===== src/rtl/vector_lsu.sv =====
// Strided vector load/store engine: walks LANES addresses base + k*stride, one per cycle,
// and collects load returns through a READ_LAT-deep valid/lane-index pipeline.
//
// state | meaning
// IDLE  | waiting for start_i, operands latched on acceptance
// STORE | issuing one write per cycle, lane 0 first
// LOAD  | issuing one read per cycle, returns captured READ_LAT cycles later
// DRAIN | all reads issued, waiting for the last return
// DONE  | one-cycle completion pulse, start_i ignored
module vector_lsu #(
    parameter int LANES    = 8,
    parameter int READ_LAT = 2
) (
    input  logic                  CLK,
    input  logic                  RST_n,
    input  logic                  start_i,
    input  logic                  store_i,
    input  logic                  byte_mode_i,
    input  logic [31:0]           base_addr_i,
    input  logic [31:0]           stride_i,
    input  logic [32*LANES-1:0]   vdata_i,
    output logic [32*LANES-1:0]   vdata_o,
    output logic                  busy_o,
    output logic                  done_o,
    output logic [31:0]           mem_address_o,
    output logic [31:0]           mem_data_o,
    output logic                  mem_wren_o,
    output logic                  mem_byte_mode_o,
    input  logic [31:0]           mem_data_i
);

    localparam int IDX_W = (LANES > 1) ? $clog2(LANES) : 1;
    localparam logic [IDX_W-1:0] LAST_IDX = IDX_W'(LANES - 1);

    typedef enum logic [2:0] {IDLE, STORE, LOAD, DRAIN, DONE} state_t;

    state_t               state_q, state_d;
    logic [IDX_W-1:0]     cnt_q;
    logic [31:0]          addr_q;
    logic [31:0]          stride_q;
    logic                 byte_q;
    logic [32*LANES-1:0]  sdata_q;
    logic [32*LANES-1:0]  lbuf_q, lbuf_d;
    logic [READ_LAT-1:0]  pv_q;
    logic [IDX_W-1:0]     pidx_q [READ_LAT];

    logic                 issuing;
    logic                 cap;
    logic [IDX_W-1:0]     cap_idx;
    logic [IDX_W-1:0]     issue_idx;
    logic [31:0]          cap_word;

    assign issuing   = (state_q == STORE) || (state_q == LOAD);
    assign cap       = pv_q[READ_LAT-1];
    assign cap_idx   = pidx_q[READ_LAT-1];
    // cnt_q counts lanes still to issue after the current one, down to zero
    assign issue_idx = LAST_IDX - cnt_q;
    assign cap_word  = byte_q ? {24'h0, mem_data_i[7:0]} : mem_data_i;

    always_comb begin
        state_d = state_q;
        case (state_q)
            IDLE:    if (start_i) state_d = store_i ? STORE : LOAD;
            STORE:   if (cnt_q == '0) state_d = DONE;
            LOAD:    if (cnt_q == '0) state_d = DRAIN;
            DRAIN:   if (cap && (cap_idx == LAST_IDX)) state_d = DONE;
            DONE:    state_d = IDLE;
            default: state_d = IDLE;
        endcase
    end

    always_comb begin
        lbuf_d = lbuf_q;
        for (int k = 0; k < LANES; k++) begin
            if (cap && (cap_idx == IDX_W'(k))) lbuf_d[32*k +: 32] = cap_word;
        end
    end

    always_comb begin
        busy_o          = (state_q == STORE) || (state_q == LOAD) || (state_q == DRAIN);
        done_o          = (state_q == DONE);
        mem_address_o   = issuing ? addr_q : 32'h0;
        mem_wren_o      = (state_q == STORE);
        mem_data_o      = 32'h0;
        if (state_q == STORE) mem_data_o = byte_q ? {24'h0, sdata_q[7:0]} : sdata_q[31:0];
        mem_byte_mode_o = busy_o & byte_q;
    end

    always_ff @(posedge CLK or negedge RST_n) begin
        if (!RST_n) begin
            state_q  <= IDLE;
            cnt_q    <= '0;
            addr_q   <= '0;
            stride_q <= '0;
            byte_q   <= 1'b0;
            sdata_q  <= '0;
            lbuf_q   <= '0;
            vdata_o  <= '0;
            pv_q     <= '0;
            for (int j = 0; j < READ_LAT; j++) pidx_q[j] <= '0;
        end else begin
            state_q <= state_d;
            if (state_q == IDLE && start_i) begin
                addr_q   <= base_addr_i;
                stride_q <= stride_i;
                byte_q   <= byte_mode_i;
                sdata_q  <= vdata_i;
                cnt_q    <= LAST_IDX;
            end else if (issuing) begin
                addr_q  <= addr_q + stride_q;
                sdata_q <= sdata_q >> 32;
                if (cnt_q != '0) cnt_q <= cnt_q - 1'b1;
            end
            pv_q[0]   <= (state_q == LOAD);
            pidx_q[0] <= issue_idx;
            for (int j = 1; j < READ_LAT; j++) begin
                pv_q[j]   <= pv_q[j-1];
                pidx_q[j] <= pidx_q[j-1];
            end
            lbuf_q <= lbuf_d;
            // publish the whole vector only once the final lane has landed
            if (state_q == DRAIN && state_d == DONE) vdata_o <= lbuf_d;
        end
    end

endmodule


===== config.mk =====
export PLATFORM = ihp-sg13g2
export DESIGN_NAME = vector_lsu
export DESIGN_NICKNAME = d
export VERILOG_FILES = /design/src/rtl/vector_lsu.sv
export SDC_FILE = /design/constraint.sdc
export NUM_CORES = 1
export LEC_CHECK = 0
export ABC_AREA = 1
export BUFFER_PORTS_ARGS = -buffer_cell sg13g2_buf_2
export CORE_ASPECT_RATIO = 1.75
export CORE_UTILIZATION = 36
export CTS_CLUSTER_DIAMETER = 200
export CTS_CLUSTER_SIZE = 7
export DETAILED_ROUTE_END_ITERATION = 6
export GPL_ROUTABILITY_DRIVEN = 0
export PLACE_DENSITY = 0.61
export SLEW_MARGIN = 20
export SYNTH_ARGS = -nofsm -noshare
export SYNTH_HDL_FRONTEND = slang
export SYNTH_SLANG_ARGS = --single-unit
export TNS_END_PERCENT = 50

===== constraint.sdc =====
create_clock -name CLK -period 4.1 [get_ports CLK]
set_input_delay 0.615 -clock CLK [delete_from_list [all_inputs] [get_ports CLK]]
set_output_delay 0.615 -clock CLK [all_outputs]
set_load 0.005 [all_outputs]

==> results of run 1 <==
==> worst max-delay path: stages, from the launching register on <==
cell and delay [ns]:
dfrbpq_1 0.23, inv_1 0.07, nand2_1 0.06, nor2_1 0.10, nor2_1 0.35, buf_1 0.21
buf_1 0.19, buf_1 0.19, buf_1 0.20, nor2_1 0.06, buf_2 0.10
==> kinds of logic (layout without fill, tap and decap cells) <==
group                     count (synthesis)  in the layout  share of synthesized area [%]
DFF                                     815            815                          64.79
and+or+nand+nor                         632            632                          8.017
muxes                                   244            244                          7.187
AOI/OAI and AO/OA                       864            864                          13.50
buffers and inverters                   575           1629                          5.968
xor gates and xnor gates                 23             23                         0.5417
==> layout make-up <==
class                           count  area [sq um]  area share [%]
Clock buffer                      177          8029           10.40
Sequential cell                   815         39930           51.74
Timing Repair Buffer             1097          9228           11.96
Clock inverter                      1         10.89         0.01411
Multi-Input combinational cell   1763         18030           23.36
Inverter                          354          1949           2.525
==> per-stage QoR <==
stage	util (%)	setup WS, ns	area [sq um]
after floorplan	-	1.743	61630
after global placement	40.64	1.390	69130
after detailed placement	40.64	1.342	69130
after CTS	45.37	1.296	77170
after global routing	45.37	1.089	77170
final	45.37	1.322	77170
==> synth_stat cells, types with 3 or more instances <==
cell / instances / area, sq um
dfrbpq_1: 815 / 39930
o21ai_1: 562 / 5098
nand2_1: 407 / 2954
inv_1: 346 / 1883
mux2_1: 243 / 4409
a22oi_1: 233 / 2528
buf_1: 216 / 1568
nor2_1: 112 / 812.9
nand2_2: 52 / 566.1
a21oi_1: 51 / 462.7
a21o_1: 18 / 228.6
nand3_1: 16 / 145.2
xor2_1: 16 / 232.2
nor2b_1: 13 / 117.9
nand2b_1: 10 / 90.72
nor2_2: 7 / 76.20
xnor2_1: 7 / 101.6
inv_2: 6 / 43.55
nand3b_1: 6 / 76.20
buf_8: 3 / 70.76
nand2b_2: 3 / 43.55
nor3_1: 3 / 27.22
==> how the worst min path moves through the flow <==
stage	from	to	slack, ns
after detailed placement	pv_q[0]$_DFF_PN0_	pv_q[1]$_DFF_PN0_	0.18
after CTS	pidx_q[5]$_DFF_PN0_	cap_idx[2]$_DFF_PN0_	0.19
after floorplan	pidx_q[3]$_DFF_PN0_	cap_idx[0]$_DFF_PN0_	0.18
after global routing	pidx_q[3]$_DFF_PN0_	cap_idx[0]$_DFF_PN0_	0.19
final	pidx_q[5]$_DFF_PN0_	cap_idx[2]$_DFF_PN0_	0.19
after global placement	pidx_q[5]$_DFF_PN0_	cap_idx[2]$_DFF_PN0_	0.18
==> layer usage <==
layer	global-route usage [%]	share of wire (%)	routed length (um)
Metal2	22.64	50	76940
Metal3	16.60	48	74390
Metal4	0.1621	2.1	3201
Metal5	0	0	0
==> cells in the final DEF, fill, tap and decap left out <==
cell and count:
buf_16 177, a22oi_1 233, nor2_2 7, buf_2 685, nor3_1 3, inv_1 346
inv_4 3, mux2_2 1, a21o_1 18, nand2b_2 3, nand2b_1 10, or2_2 1
xor2_1 16, nand3b_1 6, nand3_1 16, buf_1 410, buf_8 1, xnor2_1 7
nand2_2 52, nor2_1 112, inv_2 6, a21oi_1 51, mux2_1 243, and2_1 1
nand2_1 407, nor4_1 1, buf_4 1, o21ai_1 562, dfrbpq_1 815, nor2b_1 13
==> where the power goes <==
part | total (mW) | internal (mW) | switching, mW
Clock | 8.99 | 6.27 | 2.71
Combinational | 0.290 | 0.108 | 0.181
Sequential | 10.0 | 10.0 | 0
Total | 19.3 | 16.4 | 2.89
==> state kept, by name, indices dropped and copies added, names as in the netlist <==
name	count
vdata_o	256
pv_q	2
stride_q	32
cnt_q	3
sdata_q	256
cap_idx	3
lbuf_q	224
pidx_q	3
state_q	3
addr_q	32
byte_q	1
==> flow_metrics.tcl, run 1 <==
set metrics [dict create \
    pwr_density_cell_nw_per_um2 250.1 \
    drtAntennaViolNets 0 \
    grt_pass1_vias 27270 \
    crit_path_start "state_q[2]$_DFF_PN0_" \
    slew_headroom_pct 75.99 \
    routedWlPerCell_um 36.73 \
    drc 0 \
    cts_buffer_depth 4 \
    grt_pass1_wl_um 221400 \
    cts_setup_buffers 0 \
    ir_drop_mv 7.364 \
    failed_checks "max-fanout violations" \
    yosys_warnings 1 \
    ctsHoldBuffers 0 \
    drive_gt1_share_pct 22.27 \
    setup_tns_ns 0 \
    min_path_cells 0 \
    hpwl_um 122500 \
    power_leakage_nw 6416 \
    ys_types 28 \
    critPathCapture "mem_address_o[17]" \
    diodes 0 \
    nNetsFinal 4554 \
    coreArea_sq_um 170100 \
    r2r-start "stride_q[0]$_DFFE_PN0P_" \
    final_max_slew_viol_count 0 \
    cts_root_buf "buf_16" \
    die_area_sq_um 202500 \
    syn_nets 3510 \
    cts_buffers 166 \
    totalPowerFinal_mw 19.30 \
    clk_pin_slew_ns 0.02 \
    start_util_pct 36.24 \
    critPathArrivalTime_ns 2.16 \
    cts_sinks 815 \
    avgSynthCellArea_sq_um 19.55 \
    nWellTaps 0 \
    insertion_delay_ns 0.41 \
    reg2reg_slack_ns 1.35 \
    min_period_over_period_pct 67.76 \
    first_iter_violations 1337 \
    row_count 144 \
    place_inst 4029 \
    port_buffers 680 \
    syn2layout_area_growth_pct 25.21 \
    vias 26000 \
    viasPerCell 6.180 \
    cp_data_required_time_ns 3.48 \
    rr_worst_depth 37 \
    synthCells 3153 \
    setup_viol 0 \
    routed_wl_um 154500 \
    die_h_um 582.4 \
    tritoncts "done" \
    holdWs_ns 0.1907 \
    skew_ns 0.01361 \
    tightest_slew_ns 0.6021 \
    die_w_um 347.8 \
    drtPass1Iterations 5 \
    ys.flop_type "dfrbpq_1" \
    syn-cell-area_sq_um 61630 \
    fmax_mhz 360.0 \
    fanout_violations 1 \
    fill_cells 9743 \
    synth-seq-cells 815 \
    fin_crit_ns 2.778 \
    rr_endpoint "addr_q[31]$_DFFE_PN0P_" \
    status "complete, but fails checks" \
    worstHoldPathType "flop to flop" \
    start_kind "flop" \
    io-pin-count 681 \
    antenna_found_initial 0 \
    final-instance-count-excl-fill 4207 \
    ctsResizeCount 0 \
    endpoint_kind "output port" \
    grt_overflow 0 \
    timing_worst_setup_path_type "flop to output port" \
    track_usage_pct 9.721 \
    htreeDepth 5 \
    ys_seq_area_share_pct 64.79 \
    max_cap_viol_count 0 \
    hold_viol 0 \
    rsz0062_at_grt "false" \
    grt_start_max_net_pins 17 \
    crit_fanout 8 \
]
No activity file was read; power rests on OpenSTA's default activity.
==> run 2, diff against run 1 <==
==> constraint.sdc (replaced) <==
create_clock -name CLK -period 2.85 [get_ports CLK]
set_input_delay 0.4275 -clock CLK [delete_from_list [all_inputs] [get_ports CLK]]
set_output_delay 0.4275 -clock CLK [all_outputs]
set_load 0.005 [all_outputs]
==> run 2 against run 1 <==
Against the previous run: the flow still finishes with violations (max-fanout violations); wire length hardly changed; first-iteration DRC count is 2.3% lower; setup slack worse by 1.1 ns; sequential share of layout area is 0.26 points lower; die area stayed put; register-to-register slack worse by 1.1 ns; clock power is 43% higher; worst hold slack worse by 0.0028 ns; sequential power is 44% higher; design area is 0.51% higher; combinational power is 45% higher; critical endpoint is now addr_q[31]$_DFFE_PN0P_; largest cell class unchanged; largest power group unchanged.
==> flow_metrics.tcl, run 2 (synthesis results as in run 1) <==
set metrics [dict create \
    cts_root_buf "buf_16" \
    timing_worst_setup_path_type "flop to flop" \
    pwr-share-clk_pct 46.6 \
    grt_start_max_net_pins 17 \
    vias 26110 \
    layout_common_cells "dfrbpq_1 (813), buf_2 (700), o21ai_1 (562), buf_1 (429), nand2_1 (404)" \
    die_w_um 347.8 \
    hpwl_um 121800 \
    grt_pass1_wl_um 221600 \
    routed_wl_um 154700 \
    die_h_um 582.4 \
    final_common_cell "dfrbpq_1" \
    row_count 144 \
    htreeDepth 5 \
    viasPerCell 6.148 \
    fill_cells 9711 \
    fin_area_sq_um 77570 \
    crit_fanout 3 \
    start_kind "flop" \
    nNetsFinal 4594 \
    io-pin-count 681 \
    pwr_density_cell_nw_per_um2 358.2 \
    slowest_stage "dfrbpq_2" \
    first_iter_violations 1306 \
    diodes 0 \
    die_area_sq_um 202500 \
    critPathArrivalTime_ns 2.91 \
    endpoint_kind "flop" \
    drtPass1Iterations 7 \
    track_usage_pct 9.735 \
    tightest_slew_ns 0.5981 \
    syn2layout_area_growth_pct 25.85 \
    holdWs_ns 0.1879 \
    sw_frac_of_total_pct 15.03 \
    skew_ns 0.02311 \
    cts_buffers 166 \
    drc 0 \
    tritoncts "done" \
    final_max_slew_viol_count 0 \
    cp_slowest_stage_delay_ns 0.19 \
    fmax_mhz 379.9 \
    hold_viol 0 \
    nWellTaps 0 \
    cpMostUsedCell "nand2_2" \
    drive_gt1_share_pct 22.67 \
    antenna_found_initial 0 \
    dpl-instance-area_sq_um 69370 \
    setup_viol 0 \
    grt_pass1_vias 27250 \
    port_buffers 680 \
    cts_buffer_depth 4 \
    min_period_over_period_pct 92.37 \
    ir_drop_mv 4.981 \
    start_util_pct 36.24 \
    coreArea_sq_um 170100 \
    pwr-share-comb_pct 1.5 \
    grt_overflow 0 \
    drtAntennaViolNets 0 \
    intPower_mw 23.60 \
    sequentialPowerShare_pct 51.9 \
    switching_power_mw 4.176 \
    rsz0062_at_grt "true" \
    power_leakage_nw 6404 \
    ctsHoldBuffers 0 \
    fin_crit_ns 2.633 \
    failed_checks "max-fanout violations" \
    top_regs "sdata_q x256, vdata_o x256, lbuf_q x224" \
    status "complete, but fails checks" \
    routedWlPerCell_um 36.42 \
    insertion_delay_ns 0.42 \
    fanout_violations 1 \
    cts_sinks 815 \
    cp_data_required_time_ns 3.13 \
    clk_pin_slew_ns 0.02 \
    slew_headroom_pct 76.15 \
    max_cap_viol_count 0 \
    worstHoldPathType "flop to flop" \
]
run 2: final cells by class:
class / count / area [sq um] / share of cell area [%]
multi-input combinational: 1763 / 18040 / 23.26
sequential: 815 / 39930 / 51.48
clock inverter: 1 / 10.89 / 0.01404
clock buffer: 177 / 8029 / 10.35
timing repair buffer: 1137 / 9607 / 12.39
inverter: 354 / 1949 / 2.512
run 2: power groups by stage:
stage	registers, mW	clock network (mW)	logic (mW)
after floorplan	14.5	0	0.0119
after global placement	14.5	0	0.421
after detailed placement	14.5	0	0.417
after CTS	14.4	13.0	0.421
after global routing	14.4	13.5	0.455
final	14.4	12.9	0.421
run 2: repair_timing:
item	4_1_cts	5_1_grt
resized for setup	0	5
setup endpoints to repair	0	5
setup buffers	0	19
run 2: metal layers:
metal | vias to the layer above | routed length [um] | global-route usage (%)
Metal1 | 13410 | - | -
Metal5 | - | 46 | 0
Metal2 | 12320 | 77220 | 22.72
Metal4 | 4 | 2922 | 0.1476
Metal3 | 386 | 74490 | 16.60
run 2: metrics by stage:
| step | utilization [%] | power, mW | worst slack [ns] | std cells | setup TNS [ns] |
|---|---|---|---|---|---|
| finish | 45.60 | 27.78 | 0.2175 | 4247 | 0 |
| global placement | 40.78 | 14.94 | 0.1308 | 4049 | 0 |
| floorplan | - | 14.54 | 0.4934 | 3153 | 0 |
| CTS | 45.51 | 27.86 | 0.06227 | 4228 | 0 |
| global route | 45.60 | 28.33 | -0.02471 | 4247 | -0.02871 |
| detailed placement | 40.78 | 14.93 | 0.1308 | 4050 | 0 |
run 2: worst paths after layout:
| kind | from | end | slack, ns | depth (start not counted) |
|---|---|---|---|---|
| hold / removal | pidx_q[4]$_DFF_PN0_ | cap_idx[1]$_DFF_PN0_ | 0.19 | 0 |
| max in group asynchronous | RST_n | lbuf_q[83]$_DFF_PN0_ | 1.51 | 5 |
| min in group asynchronous | RST_n | vdata_o[129]$_DFFE_PN0P_ | 0.60 | 2 |
| setup / recovery | stride_q[0]$_DFFE_PN0P_ | addr_q[31]$_DFFE_PN0P_ | 0.22 | 38 |
| setup reg to reg | stride_q[0]$_DFFE_PN0P_ | addr_q[31]$_DFFE_PN0P_ | 0.22 | 38 |
| hold reg to reg | pidx_q[4]$_DFF_PN0_ | cap_idx[1]$_DFF_PN0_ | 0.19 | 0 |
run 2: critical path: cells and delay by family (launching register included):
family / cells / cell delay [ns]
and+or+nand+nor: 36 / 2.09
DFF: 1 / 0.19
AOI/OAI and AO/OA: 1 / 0.16
buffers and inverters: 1 / 0.10
==> run 3, diff against run 2 <==
==> constraint.sdc (replaced) <==
create_clock -name CLK -period 2.85 [get_ports CLK]
set_input_delay 0.4275 -clock CLK [delete_from_list [all_inputs] [get_ports CLK]]
set_output_delay 0.4275 -clock CLK [all_outputs]
set_load 0.1 [all_outputs]
==> run 3 against run 2 <==
Against the previous run: setup slack got worse by 0.013 ns; the flow still finishes with violations (max-fanout violations); die area unchanged; clock power hardly changed; combinational power about the same; critical endpoint unchanged; global-route usage decreased by 0.068 points; largest cell class unchanged; flip-flop and latch count is the same; highest routed layer unchanged; register-to-register slack about the same; wire length shrank 0.42%; design area grew 0.22%.
==> flow_metrics.tcl, run 3 (synthesis results as in run 1) <==
set metrics [dict create \
    crit_path_start "addr_q[0]$_DFFE_PN0P_" \
    seqCellArea_sq_um 39930 \
    nWellTaps 0 \
    routed_wl_um 154000 \
    drtAntennaViolNets 0 \
    viasPerCell 6.134 \
    grt_pass1_wl_um 220300 \
    fin_crit_ns 2.646 \
    die_area_sq_um 202500 \
    final_max_slew_viol_count 0 \
    grt_pass1_vias 27480 \
    clk_pin_slew_ns 0.02 \
    first_iter_violations 1270 \
    cpMostUsedCell "nand2_2" \
    hpwl_um 121600 \
    tritoncts "done" \
    hold_viol 0 \
    drtPass1Iterations 6 \
    slowest_stage "dfrbpq_2" \
    fanout_violations 1 \
    skew_ns 0.01732 \
    max_cap_viol_count 0 \
    r2r-start "addr_q[0]$_DFFE_PN0P_" \
    start_kind "flop" \
    final_common_cell "dfrbpq_1" \
    vias 26140 \
    rsz0062_at_grt "true" \
    holdWs_ns 0.1917 \
    htreeDepth 5 \
    nNetsFinal 4608 \
    insertion_delay_ns 0.41 \
    layout_common_cells "dfrbpq_1 (812), buf_2 (703), o21ai_1 (562), buf_1 (437), nand2_1 (402)" \
    slew_headroom_pct 79.49 \
    row_count 144 \
    endpoint_kind "flop" \
    cp_slowest_stage_delay_ns 0.19 \
    track_usage_pct 9.667 \
    start_util_pct 36.24 \
    grt_overflow 0 \
    critPathArrivalTime_ns 2.93 \
    setup_tns_ns 0 \
    cp_data_required_time_ns 3.14 \
    port_buffers 680 \
    hold_start "pidx_q[3]$_DFF_PN0_" \
    min_period_over_period_pct 92.84 \
    tightest_slew_ns 0.5142 \
    fmax_mhz 378.0 \
    place_inst 4060 \
    drive_gt1_share_pct 22.83 \
    coreArea_sq_um 170100 \
    crit_fanout 3 \
    status "complete, but fails checks" \
    grt_start_max_net_pins 17 \
    diodes 0 \
    die_w_um 347.8 \
    worstHoldPathType "flop to flop" \
    cts_sinks 815 \
    cts_buffers 166 \
    pwr_density_cell_nw_per_um2 357.9 \
    power_leakage_nw 6383 \
    top_regs "sdata_q x256, vdata_o x256, lbuf_q x224" \
    die_h_um 582.4 \
    cts_buffer_depth 4 \
    routedWlPerCell_um 36.14 \
    timing_worst_setup_path_type "flop to flop" \
    ir_drop_mv 11.58 \
    antenna_found_initial 1 \
    fill_cells 9769 \
    multi_input_area_sq_um 18050 \
    final-instance-count-excl-fill 4262 \
    setup_viol 0 \
    drc 0 \
    totalPowerFinal_mw 27.82 \
    cts_root_buf "buf_16" \
    io-pin-count 681 \
    failed_checks "max-fanout violations" \
    syn2layout_area_growth_pct 26.12 \
]
-- run 3: critical path, delay by kind of cell (launching register included) --
| kind | cells | cell delay (ns) |
|---|---|---|
| compound gates | 1 | 0.15 |
| flops | 1 | 0.19 |
| simple gates | 36 | 2.12 |
| buf+inv | 1 | 0.10 |
-- run 3: routing by layer --
metal	vias up	routed length [um]	part of all wire (%)	GRT usage, %
Metal5	-	32	0.021	0
Metal4	2	3181	2.1	0.1621
Metal3	410	74120	48	16.50
Metal2	12290	76700	50	22.51
Metal1	13440	-	-	-
-- run 3: area by class of cell --
cell class / count / share of cell area (%)
Inverter: 354 / 2.507
Timing Repair Buffer: 1151 / 12.54
Clock buffer: 178 / 10.36
Sequential cell: 815 / 51.37
Clock inverter: 1 / 0.007002
Multi-Input combinational cell: 1763 / 23.22
-- run 3: repair_timing --
item                                    4_1_cts  5_1_grt
hold buffers                                  0        0
setup buffers                                 0       23
resized for setup                             0        9
endpoints found under the setup margin        0        5
-- run 3: final timing paths --
| path | to | slack [ns] | depth (start not counted) |
|---|---|---|---|
| max | addr_q[31]$_DFFE_PN0P_ | 0.20 | 38 |
| min | cap_idx[0]$_DFF_PN0_ | 0.19 | 0 |
| max reg2reg | addr_q[31]$_DFFE_PN0P_ | 0.20 | 38 |
| min reg2reg | cap_idx[0]$_DFF_PN0_ | 0.19 | 0 |
| max in group asynchronous | sdata_q[244]$_DFFE_PN0P_ | 1.52 | 5 |
| min in group asynchronous | lbuf_q[99]$_DFF_PN0_ | 0.49 | 2 |
-- run 3: through the flow --
stage | instance area [sq um] | util (%) | setup WS (ns)
2_1_floorplan | 61630 | - | 0.3326
3_3_place_gp | 69480 | 40.85 | 0.1472
3_5_place_dp | 69480 | 40.85 | 0.09194
4_1_cts | 77530 | 45.58 | 0.05442
5_1_grt | 77730 | 45.70 | -0.01934
6_report | 77730 | 45.70 | 0.2042
-- run 3: where the power goes --
group | switching, mW | internal (mW) | total [mW]
clock network | 3.93 | 9.05 | 13.0
registers | 0 | 14.4 | 14.4
logic | 0.260 | 0.161 | 0.421
total | 4.19 | 23.6 | 27.8
